**src/rtl/delay_line_arbiter_pkg.sv**
```systemverilog
`default_nettype none
// ============================================================================
// Module      : delay_line_arbiter_pkg
// Description : Shared constants, the tag record and a clog2 helper for the
//               delay-line arbiter. DL_DEPTH is the delay-line latency
//               (fifosize + 1).
// Ports       : none (package)
// Revision    : 1.0 - initial release
// ============================================================================
package delay_line_arbiter_pkg;

    localparam int DL_WIDTH    = 12;
    localparam int DL_FIFOSIZE = 10;
    localparam int DL_DEPTH    = DL_FIFOSIZE + 1;
    localparam int DL_NREQ     = 4;
    localparam int DL_MAX_OUT  = 4;

    // Owner ids are sized for the largest supported requester count (8).
    localparam int TAG_ID_W = 3;
    localparam int TAG_W    = 1 + TAG_ID_W;

    typedef struct packed {
        logic                v;
        logic [TAG_ID_W-1:0] id;
    } tag_t;

    // Ceiling log2, never less than 1 so vectors always have a bit.
    function automatic int clog2(input int value);
        int r;
        int v;
        r = 0;
        v = value - 1;
        while (v > 0) begin
            r = r + 1;
            v = v >> 1;
        end
        return (r < 1) ? 1 : r;
    endfunction

endpackage
`default_nettype wire

```
**src/rtl/delay_line_arbiter_rr_arbiter.sv**
```systemverilog
`default_nettype none
// ============================================================================
// Module      : delay_line_arbiter_rr_arbiter
// Description : Combinational round-robin pick. Returns the first asserted
//               request found scanning ptr, ptr+1, ... modulo NREQ.
// Ports       : req_i   - request vector
//               ptr_i   - index with highest priority this cycle
//               grant_o - one-hot grant (0 when nothing requested)
//               idx_o   - granted index
//               any_o   - a grant exists
// Revision    : 1.0 - initial release
// ============================================================================
module delay_line_arbiter_rr_arbiter
    import delay_line_arbiter_pkg::*;
#(
    parameter int NREQ = DL_NREQ
) (
    input  logic [NREQ-1:0]     req_i,
    input  logic [TAG_ID_W-1:0] ptr_i,
    output logic [NREQ-1:0]     grant_o,
    output logic [TAG_ID_W-1:0] idx_o,
    output logic                any_o
);

    // Each request gets a rotated distance from ptr; the smallest distance
    // among asserted requests wins.
    always_comb begin
        int p;
        int d;
        int best_d;
        p      = int'(ptr_i);
        d      = 0;
        best_d = NREQ;
        idx_o  = '0;
        any_o  = 1'b0;
        for (int i = 0; i < NREQ; i++) begin
            d = (i >= p) ? (i - p) : (i + NREQ - p);
            if (req_i[i] && (d < best_d)) begin
                best_d = d;
                idx_o  = TAG_ID_W'(i);
                any_o  = 1'b1;
            end
        end
    end

    always_comb begin
        grant_o = '0;
        for (int i = 0; i < NREQ; i++) begin
            grant_o[i] = any_o && (idx_o == TAG_ID_W'(i));
        end
    end

endmodule
`default_nettype wire

```
**src/rtl/delay_line_arbiter.sv**
```systemverilog
`default_nettype none
// ============================================================================
// Module      : delay_line_arbiter
// Description : Shares one free-running delay line between NREQ requesters.
//               One sample per cycle is picked round-robin and driven onto
//               the line; a parallel tag pipeline of the same depth returns
//               each output sample to its owner.
// Ports       : clk_i       - rising-edge clock (shared with the delay line)
//               reset_i     - synchronous active-high reset
//               req_valid_i - per-requester sample valid
//               req_data_i  - requester i data in [i*WIDTH +: WIDTH]
//               req_ready_o - one-hot accept strobe
//               pipe_din_o  - to delay-line input (0 on bubble)
//               pipe_dout_i - from delay-line output
//               rsp_valid_o - one-hot owner of pipe_dout_i this cycle
//               rsp_data_o  - pipe_dout_i pass-through
//               busy_o      - any sample in flight
// Revision    : 1.0 - initial release
// ============================================================================
module delay_line_arbiter
    import delay_line_arbiter_pkg::*;
#(
    parameter int WIDTH   = DL_WIDTH,
    parameter int DEPTH   = DL_DEPTH,
    parameter int NREQ    = DL_NREQ,
    parameter int MAX_OUT = DL_MAX_OUT
) (
    input  logic                  clk_i,
    input  logic                  reset_i,
    input  logic [NREQ-1:0]       req_valid_i,
    input  logic [NREQ*WIDTH-1:0] req_data_i,
    output logic [NREQ-1:0]       req_ready_o,
    output logic [WIDTH-1:0]      pipe_din_o,
    input  logic [WIDTH-1:0]      pipe_dout_i,
    output logic [NREQ-1:0]       rsp_valid_o,
    output logic [WIDTH-1:0]      rsp_data_o,
    output logic                  busy_o
);

    localparam int CNT_W = clog2(MAX_OUT + 1);

    logic [TAG_ID_W-1:0] ptr_q;
    logic [TAG_ID_W-1:0] ptr_d;
    tag_t                tag_q [DEPTH];
    logic [CNT_W-1:0]    cnt_q [NREQ];
    logic [CNT_W-1:0]    cnt_d [NREQ];

    logic [NREQ-1:0]     w_elig;
    logic [NREQ-1:0]     w_arb_grant;
    logic [TAG_ID_W-1:0] w_arb_idx;
    logic                w_arb_any;
    logic [NREQ-1:0]     w_grant;
    logic                w_gnt_any;
    logic [WIDTH-1:0]    w_din;
    tag_t                w_out_tag;
    logic [NREQ-1:0]     w_rsp_valid;
    logic                w_busy;

    // A requester is only eligible while it has room for another sample.
    always_comb begin
        w_elig = '0;
        for (int i = 0; i < NREQ; i++) begin
            w_elig[i] = req_valid_i[i] && (cnt_q[i] < CNT_W'(MAX_OUT));
        end
    end

    delay_line_arbiter_rr_arbiter #(
        .NREQ (NREQ)
    ) u_rr_arbiter (
        .req_i   (w_elig),
        .ptr_i   (ptr_q),
        .grant_o (w_arb_grant),
        .idx_o   (w_arb_idx),
        .any_o   (w_arb_any)
    );

    // No sample is accepted while reset is held.
    assign w_grant   = reset_i ? '0 : w_arb_grant;
    assign w_gnt_any = w_arb_any & ~reset_i;

    always_comb begin
        w_din = '0;
        for (int i = 0; i < NREQ; i++) begin
            if (w_grant[i]) begin
                w_din = req_data_i[i*WIDTH +: WIDTH];
            end
        end
    end

    always_comb begin
        ptr_d = ptr_q;
        if (w_gnt_any) begin
            if (int'(w_arb_idx) == NREQ - 1) begin
                ptr_d = '0;
            end else begin
                ptr_d = w_arb_idx + TAG_ID_W'(1);
            end
        end
    end

    // The last tag stage lines up with pipe_dout_i.
    assign w_out_tag = tag_q[DEPTH-1];

    always_comb begin
        w_rsp_valid = '0;
        for (int i = 0; i < NREQ; i++) begin
            w_rsp_valid[i] = w_out_tag.v && (w_out_tag.id == TAG_ID_W'(i));
        end
    end

    // Accept and response in the same cycle cancel out.
    always_comb begin
        for (int i = 0; i < NREQ; i++) begin
            cnt_d[i] = cnt_q[i];
            if (w_grant[i] && !w_rsp_valid[i]) begin
                cnt_d[i] = cnt_q[i] + CNT_W'(1);
            end else if (!w_grant[i] && w_rsp_valid[i] && (cnt_q[i] != '0)) begin
                cnt_d[i] = cnt_q[i] - CNT_W'(1);
            end
        end
    end

    always_comb begin
        w_busy = 1'b0;
        for (int i = 0; i < NREQ; i++) begin
            w_busy = w_busy | (cnt_q[i] != '0);
        end
    end

    always_ff @(posedge clk_i) begin
        if (reset_i) begin
            ptr_q <= '0;
            for (int s = 0; s < DEPTH; s++) begin
                tag_q[s] <= '0;
            end
            for (int i = 0; i < NREQ; i++) begin
                cnt_q[i] <= '0;
            end
        end else begin
            ptr_q       <= ptr_d;
            tag_q[0].v  <= w_gnt_any;
            tag_q[0].id <= w_arb_idx;
            for (int s = 1; s < DEPTH; s++) begin
                tag_q[s] <= tag_q[s-1];
            end
            for (int i = 0; i < NREQ; i++) begin
                cnt_q[i] <= cnt_d[i];
            end
        end
    end

    generate
        for (genvar gi = 0; gi < NREQ; gi++) begin : g_cnt_chk
            a_cnt_bound : assert property (@(posedge clk_i) disable iff (reset_i)
                cnt_q[gi] <= CNT_W'(MAX_OUT));
        end
    endgenerate

    assign req_ready_o = w_grant;
    assign pipe_din_o  = w_din;
    assign rsp_valid_o = w_rsp_valid;
    assign rsp_data_o  = pipe_dout_i;
    assign busy_o      = w_busy;

endmodule
`default_nettype wire

```
**config.mk**
```make
export PLATFORM = asap7
export DESIGN_NAME = delay_line_arbiter
export DESIGN_NICKNAME = d
export VERILOG_FILES = /design/src/rtl/delay_line_arbiter_pkg.sv /design/src/rtl/delay_line_arbiter_rr_arbiter.sv /design/src/rtl/delay_line_arbiter.sv
export SDC_FILE = /design/constraint.sdc
export NUM_CORES = 1
export LEC_CHECK = 0
export ABC_AREA = 1
export BUFFER_PORTS_ARGS = -buffer_cell BUFx4_ASAP7_75t_R
export CAP_MARGIN = 20
export CORE_UTILIZATION = 52
export CORNER = BC
export DETAILED_ROUTE_END_ITERATION = 10
export GPL_TIMING_DRIVEN = 0
export HOLD_SLACK_MARGIN = 6.0
export PLACE_DENSITY = 0.82
export SLEW_MARGIN = 40
export SYNTH_ARGS = -nofsm -noshare
export SYNTH_HDL_FRONTEND = slang
export SYNTH_SLANG_ARGS = --single-unit
```
**constraint.sdc**
```tcl
# times in ps, capacitances in fF
create_clock -name clk_i -period 330 [get_ports clk_i]
set_input_delay 16.5 -clock clk_i [delete_from_list [all_inputs] [get_ports clk_i]]
set_output_delay 16.5 -clock clk_i [all_outputs]
set_load 1 [all_outputs]
```
# Word level (Yosys, flattened, before mapping)
# Memories as Yosys holds them, arrays and structs flattened.
# Index checks and enable logic that the tools add are counted.
[word_totals]
ff_bits = 3
ram_bits = 56
inputBits = 66
out_inout_bits = 33
elab_cells = 149
n_memories = 2
[op_classes]
addsub = 17
order_cmp = 12
eq_ne = 7
mux = 47
bitwise_logic = 21
n_reduce_logical = 42
[mem_list]
columns = ["memory", "depth", "word_bits", "rd", "rd_clocked_by_memory_dff", "wr", "line_no", "text"]
rows = [
  ["tag_q", 11, 4, 11, 0, 11, "delay_line_arbiter.sv:44", "tag_t tag_q [DEPTH];"],
  ["cnt_q", 4, 3, 4, 0, 4, "delay_line_arbiter.sv:45", "logic [CNT_W-1:0] cnt_q [NREQ];"],
]
[ops]
columns = ["cell", "count"]
rows = [
  ["$mux 32", 7],
  ["$lt 32x32->1", 3],
  ["$mux 12", 4],
  ["$mux 4", 11],
  ["$mux 3", 14],
  ["$lt 32x4->1 const B", 1],
  ["$logic_and 1x1->1", 28],
  ["$or 1x1->1", 19],
  ["$sub 3x3->4 const A", 4],
  ["$add 3x1->3 const B", 5],
  ["$lt 3x3->1 const B", 4],
  ["$reduce_bool 3->1", 4],
  ["$sub 3x1->3 const B", 4],
  ["$mux 1", 9],
  ["$logic_not 1->1", 8],
  ["$sub 1x3->4 const A", 2],
  ["$sub 2x3->4 const A", 2],
  ["$eq 3x2->1 const B", 2],
  ["$ge 1x3->1 const A", 2],
  ["$ge 2x3->1 const A", 2],
  ["$logic_not 3->1", 2],
  ["$eq 2x2->1 const B", 2],
  ["$mux 2", 2],
  ["$eq 3x1->1 const B", 1],
  ["4 further kinds", 4],
]

# Depth between registers and ports, before layout
# Gate-level depths: netlist (run 1).
[depth]
depth_word = 23
depth_mapped = 12
ltp_nobuf = 12

# Cells and area by module
# From an unflattened synthesis (run 1), not the netlist that was laid out.
[unflattened]
cells_unflattened = 375
area_unflattened_um2 = 47.006
[by_module_without_submodules]
columns = ["mod", "n_inst", "cells_each", "area_each_um2", "seq_area_each_um2"]
rows = [
  ["delay_line_arbiter", 1, 323, 42.078, 17.204],
  ["delay_line_arbiter_rr_arbiter", 1, 52, 4.928, 0.000],
]

# Least setup slack after synthesis (run 1)
# Ideal clock, no wire load.
[synth_path]
path_type = "reg2reg"
startpoint = "mem cnt_q[0][2] in the netlist's numbering"
endpoint = "mem cnt_q[0][2] in the netlist's numbering"
setup_ps = 15.4
t_arrival_ps = 229.8
required_ps = 314.6
path_slack_ps = 84.8
path_stages_with_launch = 13
n_path_buf = 0
period_less_slack_ps = 245.2
path_cell_list = "DFFHQNx1 -> NAND2x2 -> INVx1 -> AOI21x1 -> OAI21x1 -> OAI21x1 -> AOI21x1 -> NAND3x2 -> FAx1 -> INVx1 -> AOI21x1 -> AND2x2 -> NOR2x2"
[synth_rtl]
columns = ["item", "line_no"]
rows = [
  ["start, declared", "delay_line_arbiter.sv:45"],
]

==> results.cfg, run 1 <==
[sta]
worst_slack_ps = 17.2
slew_headroom = 0.802
hold_viol_final = 0
finalClockSkew_ps = 4.06
fmax_mhz = 3200
setup_tns_ps = 0
setup_viol = 0
drv_slew = 0
hold_ws_ps = 10.9
rsz0062_at_grt = false
period_share = 0.948
min_period_ps = 313
worst_slew_pin_slew_ps = 63.3

[cts]
clk_latency_ps = 42
cts_buffers = 5
h-tree-depth = 2
path_clk_slew_ps = 34
cts_max_path_buffers = 2
cts_hold_buf = 0
cts_resized = 0
cts_setup_buffers = 0
clock_sinks = 47
root_buffer = BUFx2
cts_tree = built

[die]
ios = 99
initial_utilization = 0.537
core_um2 = 71.4
die_x_um = 10.6
die_y_um = 10.6
rows = 31
die_area_um2 = 112

[final_layout]
areaGrowthSynthToFinish_pct = 29.1
final_area_um2 = 49.5
nets = 473
drive_above_1_share = 0.440
antenna_cells = 0
final_common_cell = BUFx4
final_cell_mix = BUFx4, NOR2x1, DFFHQNx1, AND2x2, AND3x1
seq_area_um2 = 13.7
fill_cells = 388
multi_input_area_um2 = 21.1
stdcell_count = 469
finish.utilization = 0.693

[global_route]
grt_pass1_vias = 2736
grt_pass1_wl_um = 1250
overflow = 0
grtUsageTotal = 0.0863
grt_max_degree = 16

[worst_setup_path]
crit_type = reg -> out
worstPathRequired_ps = 314
crit_buf_inv = 2
critPathTopFamily = simple AND/OR/NAND/NOR gates
critPathLaunchType = register
end_kind = output port
slowest_stage = DFFHQNx1
crit_top_cell = AOI21x1
path_max_fanout = 10
crit_arrival_ps = 296
rrSetupSlack_ps = 62
r2r-start = cnt_q[1][2]
cp_cell_sequence = NAND2x2, AOI21x1, AOI21x1, AO21x1, NOR2x1, BUFx3, AND2x2, OR4x1, BUFx4
worstReg2RegEnd = cnt_q[0][2]
r2r_cells = 11
slowest_delay_ps = 57

[placement]
hpwlAfterDp_um = 648
place_area_um2 = 48.8
dpl_worst_slack_ps = 63.1
dp_cells = 461
gp_congestion = 0.522
port_buffers = 85

[synth]
synth_top_area_cell = DFFHQNx1
netlist_instances = 314
synthTopCellsByArea = DFFHQNx1, NOR2x1, AND2x2, AND3x1, OAI21x1
ys_seq_elements = 47
synth_top_area_frac = 0.358
syn_area_um2 = 38.3
syn_area_per_cell_um2 = 0.122
ys_warn_count = 1
synth_cell_type_count = 29
synth_fp_nets = 381
ys_seq_area_frac = 0.358

[job]
cap_violations = 0

[route]
route.detailed.drc = 0
via_count = 2799
drtIter0Drc = 49
avgRoutedWirePerCell_um = 1.64
m3_length_um = 333
wl_um = 771
via_per_inst = 5.97
wl_m4_um = 120
ant_nets = 0
wl_m2_um = 290
dr.pass1.iters = 2

[pwr]
p_total_mw = 0.520
leakagePower_nw = 32.1
p_per_area_nw_per_um2 = 10500
ir_drop_uv = 3220

[hold_path]
min_path_cells = 3
min_path_type = in -> reg
holdPathEnd = ptr_q[1]
min-delay-start = reset_i

[outcome]
status = completed
[worst reg2reg max path, delay by kind of cell (launching register included)]
family	cells	stage delay (ps)
buf+inv	1	11
simple gates	3	58
flops	1	57
compound gates	6	112
fa+ha+maj	1	23
[report_power, final]
group | internal (mW) | switching (mW) | total [mW]
clock | 0.0330 | 0.0738 | 0.107
sequential | 0.227 | 0.00835 | 0.236
combinational | 0.0946 | 0.0826 | 0.177
[layout make-up]
| cell class | instances | area share |
|---|---|---|
| Clock inverter | 2 | 0.00383 |
| Inverter | 33 | 0.0312 |
| Buffer | 26 | 0.0392 |
| Tap cell | 62 | 0.0365 |
| Clock buffer | 6 | 0.00972 |
| Sequential cell | 47 | 0.277 |
| Multi-Input combinational cell | 208 | 0.427 |
| Timing Repair Buffer | 85 | 0.175 |
[cells by family after synthesis]
family | Yosys count | synth area share
AO/OA/AOI/OAI | 44 | 0.137
XOR/XNOR | 3 | 0.0126
adder cells (fa/ha/maj) | 1 | 0.00533
buffers and inverters | 59 | 0.0909
flip-flops | 47 | 0.358
AND/OR/NAND/NOR | 160 | 0.397
[synthesized netlist by cell type]
| cell | count |
|---|---|
| NOR2x2 | 2 |
| INVx1 | 27 |
| OR4x1 | 12 |
| NAND2x1 | 18 |
| AND2x2 | 36 |
| AOI211x1 | 1 |
| NAND2x2 | 4 |
| NAND3x2 | 2 |
| INVx3 | 1 |
| AO21x1 | 5 |
| AND3x2 | 1 |
| OA21x2 | 4 |
| INVx2 | 5 |
| BUFx3 | 3 |
| XOR2x2 | 2 |
| OR5x1 | 1 |
| BUFx2 | 23 |
| FAx1 | 1 |
| AO31x2 | 2 |
| AND3x1 | 31 |
| NAND3x1 | 2 |
| OAI22x1 | 1 |
| AOI21x1 | 15 |
| NOR2x1 | 49 |
| NOR3x1 | 1 |
| DFFHQNx1 | 47 |
| XNOR2x2 | 1 |
| OAI21x1 | 16 |
| AND4x1 | 1 |
[layer usage]
| metal | global-route usage | part of all wire | up-vias |
|---|---|---|---|
| M4 | 0.0305 | 0.16 | 34 |
| M3 | 0.165 | 0.43 | 169 |
| M6 | 0 | 0 | 0 |
| M7 | 0 | 0 | - |
| M1 | - | - | 1177 |
| M2 | 0.201 | 0.38 | 1419 |
| M5 | 0.0242 | 0.035 | 0 |
[sequential cells by signal (all words and copies together) (netlist names)]
name and cells:
cnt_q 12, ptr_q 2, tag_q 33
[how the worst max path moves through the flow]
| stage | startpoint | to | slack [ps] | cells after the start |
|---|---|---|---|---|
| finish | cnt_q[1][2] | pipe_din_o[5] | 17 | 9 |
| global route | cnt_q[1][2] | pipe_din_o[5] | 8 | 9 |
| CTS | cnt_q[1][2] | pipe_din_o[5] | 19 | 9 |
| detailed placement | cnt_q[1][2] | cnt_q[0][2] | 63 | 11 |
| global placement | cnt_q[1][2] | cnt_q[0][2] | 68 | 11 |
| floorplan | cnt_q[0][2] | cnt_q[0][2] | 85 | 12 |
No activity file was read; power rests on OpenSTA's default activity.
==> inputs of run 2 (changes only) <==
--- a/config.mk
+++ b/config.mk
@@ -8,12 +8,14 @@
 export ABC_AREA = 1
 export BUFFER_PORTS_ARGS = -buffer_cell BUFx4_ASAP7_75t_R
 export CAP_MARGIN = 20
-export CORE_UTILIZATION = 52
+export CELL_PAD_IN_SITES_DETAIL_PLACEMENT = 1
+export CELL_PAD_IN_SITES_GLOBAL_PLACEMENT = 2
+export CORE_UTILIZATION = 31
 export CORNER = BC
 export DETAILED_ROUTE_END_ITERATION = 10
 export GPL_TIMING_DRIVEN = 0
 export HOLD_SLACK_MARGIN = 6.0
-export PLACE_DENSITY = 0.82
+export PLACE_DENSITY_LB_ADDON = 0.1
 export SLEW_MARGIN = 40
 export SYNTH_ARGS = -nofsm -noshare
 export SYNTH_HDL_FRONTEND = slang
==> results.cfg, run 2 (synthesized netlist as in run 1, its figures left out) <==
[route]
wl_um = 926
via_count = 2869
via_per_inst = 5.89
drtIter0Drc = 32
route.detailed.drc = 0
avgRoutedWirePerCell_um = 1.90
ant_nets = 0
dr.pass1.iters = 2

[cts]
clock_sinks = 47
cts_resized = 0
cts_hold_buf = 0
h-tree-depth = 2
cts_max_path_buffers = 2
root_buffer = BUFx4
cts_tree = built
cts_buffers = 5
path_clk_slew_ps = 22
clk_latency_ps = 44
cts_setup_buffers = 0

[final_layout]
finish.utilization = 0.422
final_cell_mix = BUFx4, NOR2x1, DFFHQNx1, AND2x2, AND3x1
areaGrowthSynthToFinish_pct = 31.7
antenna_cells = 0
reg_top3 = tag_q: 33 flops, cnt_q: 12 flops, ptr_q: 2 flops
final_common_cell = BUFx4
nets = 473
largest_register_ffs = 33
drive_above_1_share = 0.440
final_area_um2 = 50.5
regMostFlops = tag_q

[sta]
hold_ws_ps = 11.5
fmax_mhz = 3200
finalClockSkew_ps = 3.05
period_share = 0.947
drv_slew = 0
hold_viol_final = 0
min_period_ps = 313
rsz0062_at_grt = false
worst_slew_pin_slew_ps = 65.8
setup_tns_ps = 0
slew_headroom = 0.794
setup_viol = 0

[placement]
place_area_um2 = 49.3
port_buffers = 85
gp_congestion = 0.530
hpwlAfterDp_um = 766

[pwr]
p_per_area_nw_per_um2 = 11400
ir_drop_uv = 3450
leakagePower_nw = 32.6

[hold_path]
min_path_type = in -> reg

[worst_setup_path]
end_kind = output port
crit_type = reg -> out
worstPathRequired_ps = 314
path_max_fanout = 10
critPathLaunchType = register
crit_arrival_ps = 296

[die]
rows = 40
die_area_um2 = 172
die_x_um = 13.1
ios = 99
initial_utilization = 0.321
core_um2 = 120
die_y_um = 13.1

[global_route]
grt_pass1_wl_um = 1500
grt_pass1_vias = 2888
grt_max_degree = 16
overflow = 0
grtUsageTotal = 0.0673

[outcome]
status = completed

[job]
cap_violations = 0
## run 2: path summary, 6_finish.rpt
| check | end | cells past startpoint | slack, ps | startpoint |
|---|---|---|---|---|
| worst max-delay path | pipe_din_o[6] | 9 | 17 | cnt_q[1][2] |
| worst min-delay path | ptr_q[1] | 3 | 12 | reset_i |
| worst max register to register | cnt_q[0][1] | 9 | 62 | cnt_q[1][2] |
| worst min register to register | tag_q[8][1] | 1 | 31 | tag_q[7][1] |
## run 2: area by class of cell
cell class | count | area (µm²)
Fill cell | 783 | 69.1
Multi-Input combinational cell | 208 | 21.1
Sequential cell | 47 | 13.7
Timing Repair Buffer | 85 | 8.68
Tap cell | 80 | 2.33
Buffer | 26 | 1.94
Inverter | 33 | 1.55
Clock buffer | 7 | 1.02
Clock inverter | 1 | 0.117
## run 2: metal layers
layer / up-vias / global-route usage / routed length (µm)
M7: - / 0 / 0
M6: 0 / 0 / 0
M5: 0 / 0.0252 / 50
M4: 64 / 0.0255 / 68
M3: 146 / 0.123 / 403
M2: 1482 / 0.157 / 404
M1: 1177 / - / -
## run 2: per-stage QoR
step / instances / power [mW] / setup WS, ps
floorplan: 314 / 0.363 / 84.8
global placement: 479 / 0.424 / 63.8
detailed placement: 479 / 0.425 / 62.9
CTS: 487 / 0.579 / 16.4
global route: 487 / 0.593 / 5.26
finish: 487 / 0.574 / 17.5
## run 2: worst max-delay path, cell delays in order (launching register included)
cell and delay [ps]:
DFFHQNx1 54, NAND2x2 24, AOI21x1 11, AOI21x1 19, AO21x1 29, NOR2x1 23, BUFx3 24, AND2x2 19
OR4x1 24, BUFx4 19
## run 2: report_power, final
part	leakage [nW]	switching [mW]	internal, mW
Combinational	24.0	0.0845	0.0946
Clock	0.978	0.0757	0.0835
Sequential	7.69	0.00830	0.227
Total	32.6	0.169	0.405
==> inputs of run 3 (changes only) <==
--- a/config.mk
+++ b/config.mk
@@ -10,8 +10,9 @@
 export CAP_MARGIN = 20
 export CELL_PAD_IN_SITES_DETAIL_PLACEMENT = 1
 export CELL_PAD_IN_SITES_GLOBAL_PLACEMENT = 2
-export CORE_UTILIZATION = 31
+export CORE_UTILIZATION = 32
 export CORNER = BC
+export CTS_BUF_LIST = BUFx4_ASAP7_75t_R
 export DETAILED_ROUTE_END_ITERATION = 10
 export GPL_TIMING_DRIVEN = 0
 export HOLD_SLACK_MARGIN = 6.0
==> results.cfg, run 3 (synthesized netlist as in run 1, its figures left out) <==
[worst_setup_path]
endpoint = pipe_din_o[10]
path_max_fanout = 10
rrSetupSlack_ps = 67
slowest_stage = DFFHQNx1
cp_cell_sequence = NAND2x2, OAI21x1, AOI21x1, NOR2x1, NAND3x2, INVx2, BUFx3, AND2x2, OR4x1, BUFx4
r2r-start = cnt_q[1][2]
critPathLaunchType = register
crit_type = reg -> out
crit_path_start = cnt_q[1][2]
slowest_delay_ps = 53
crit_arrival_ps = 291
worstPathRequired_ps = 314
worstReg2RegEnd = cnt_q[0][1]
r2r_cells = 9
end_kind = output port

[cts]
path_clk_slew_ps = 21
clk_latency_ps = 43
cts_buffers = 5
root_buffer = BUFx4
cts_tree = built
cts_hold_buf = 0
clock_sinks = 47
cts_setup_buffers = 0
cts_max_path_buffers = 2
h-tree-depth = 2
cts_resized = 0

[job]
cap_violations = 0

[route]
wl_m2_um = 353
via_count = 2789
avgRoutedWirePerCell_um = 1.75
dr.pass1.iters = 5
via_per_inst = 5.74
route.detailed.drc = 0
m3_length_um = 360
ant_nets = 0
wl_m4_um = 93
wl_um = 849
topRoutingLayerUsed = M5
drtIter0Drc = 14

[global_route]
grtUsageTotal = 0.0637
grt_pass1_wl_um = 1360
overflow = 0
grt_pass1_vias = 2848
grt_max_degree = 15

[die]
ios = 99
core_um2 = 118
rows = 40
die_x_um = 12.9
initial_utilization = 0.325
die_y_um = 12.9
die_area_um2 = 168

[sta]
worst_slew_pin_slew_ps = 66.7
min_period_ps = 308
drv_slew = 0
rsz0062_at_grt = false
hold_ws_ps = 10.5
hold_viol_final = 0
setup_viol = 0
period_share = 0.932
setup_tns_ps = 0
finalClockSkew_ps = 2.58
fmax_mhz = 3250
slew_headroom = 0.792

[placement]
port_buffers = 85
hpwlAfterDp_um = 700
gp_congestion = 0.531
dp_cells = 479

[final_layout]
areaGrowthSynthToFinish_pct = 30.5
nets = 473
antenna_cells = 0
drive_above_1_share = 0.438
largest_register_ffs = 33
final_common_cell = BUFx4
final_cell_mix = BUFx4, NOR2x1, DFFHQNx1, AND2x2, AND3x1
reg_top3 = tag_q: 33 flops, cnt_q: 12 flops, ptr_q: 2 flops
stdcell_count = 486
regMostFlops = tag_q

[pwr]
ir_drop_uv = 2360
p_total_mw = 0.525
p_per_area_nw_per_um2 = 10500
leakagePower_nw = 32.2

[outcome]
status = completed

[hold_path]
min_path_type = in -> reg
[run 3: cell count changes in the layout (fill, tap and decap cells not counted), sizes merged]
cell  change
BUF       -2
INV       +1
[run 3: how the worst min path moves through the flow]
stage | cells past startpoint | start | to | slack [ps]
global placement | 1 | tag_q[3][0] | tag_q[4][0] | 33
detailed placement | 1 | tag_q[6][3] | tag_q[7][3] | 33
global route | 3 | reset_i | ptr_q[1] | 12
CTS | 3 | reset_i | ptr_q[1] | 10
finish | 3 | reset_i | ptr_q[1] | 10
floorplan | 1 | tag_q[9][0] | tag_q[10][0] | 33
[run 3: cell type report]
| type | instances | area (µm²) |
|---|---|---|
| well taps | 80 | 2.33 |
| inverters | 33 | 1.55 |
| clock buffers | 5 | 0.510 |
| flip-flops and latches | 47 | 13.7 |
| plain buffers | 26 | 1.94 |
| repair buffers | 85 | 8.68 |
| clock inverters | 2 | 0.160 |
| multi-input cells | 208 | 21.1 |
| fillers | 758 | 67.8 |
[run 3: worst max-delay path: cells and delay by family, from the launching register on]
family                 cells  cell delay (ps)
AOI/OAI and AO/OA          2               31
buffers and inverters      3               52
DFF                        1               53
and+or+nand+nor            5              108
[run 3: layer usage]
layer / vias up / GRT usage
M5: 0 / 0.0213
M7: - / 0
M6: 0 / 0
M3: 136 / 0.119
M2: 1425 / 0.146
M1: 1175 / -
M4: 53 / 0.0266
[run 3: through the flow]
stage | setup slack (ps) | cell area, µm² | utilization
2_1_floorplan | 84.8 | 38.3 | -
3_3_place_gp | 63.4 | 49.3 | 0.419
3_5_place_dp | 63.5 | 49.3 | 0.419
4_1_cts | 18.4 | 50.0 | 0.425
5_1_grt | 6.26 | 50.0 | 0.425
6_report | 22.4 | 50.0 | 0.425
[run 3: power by group]
part	switching, mW	internal (mW)	leakage (nW)
logic	0.0829	0.0946	24.0
clock network	0.0718	0.0402	0.495
registers	0.00830	0.227	7.69
total	0.163	0.362	32.2
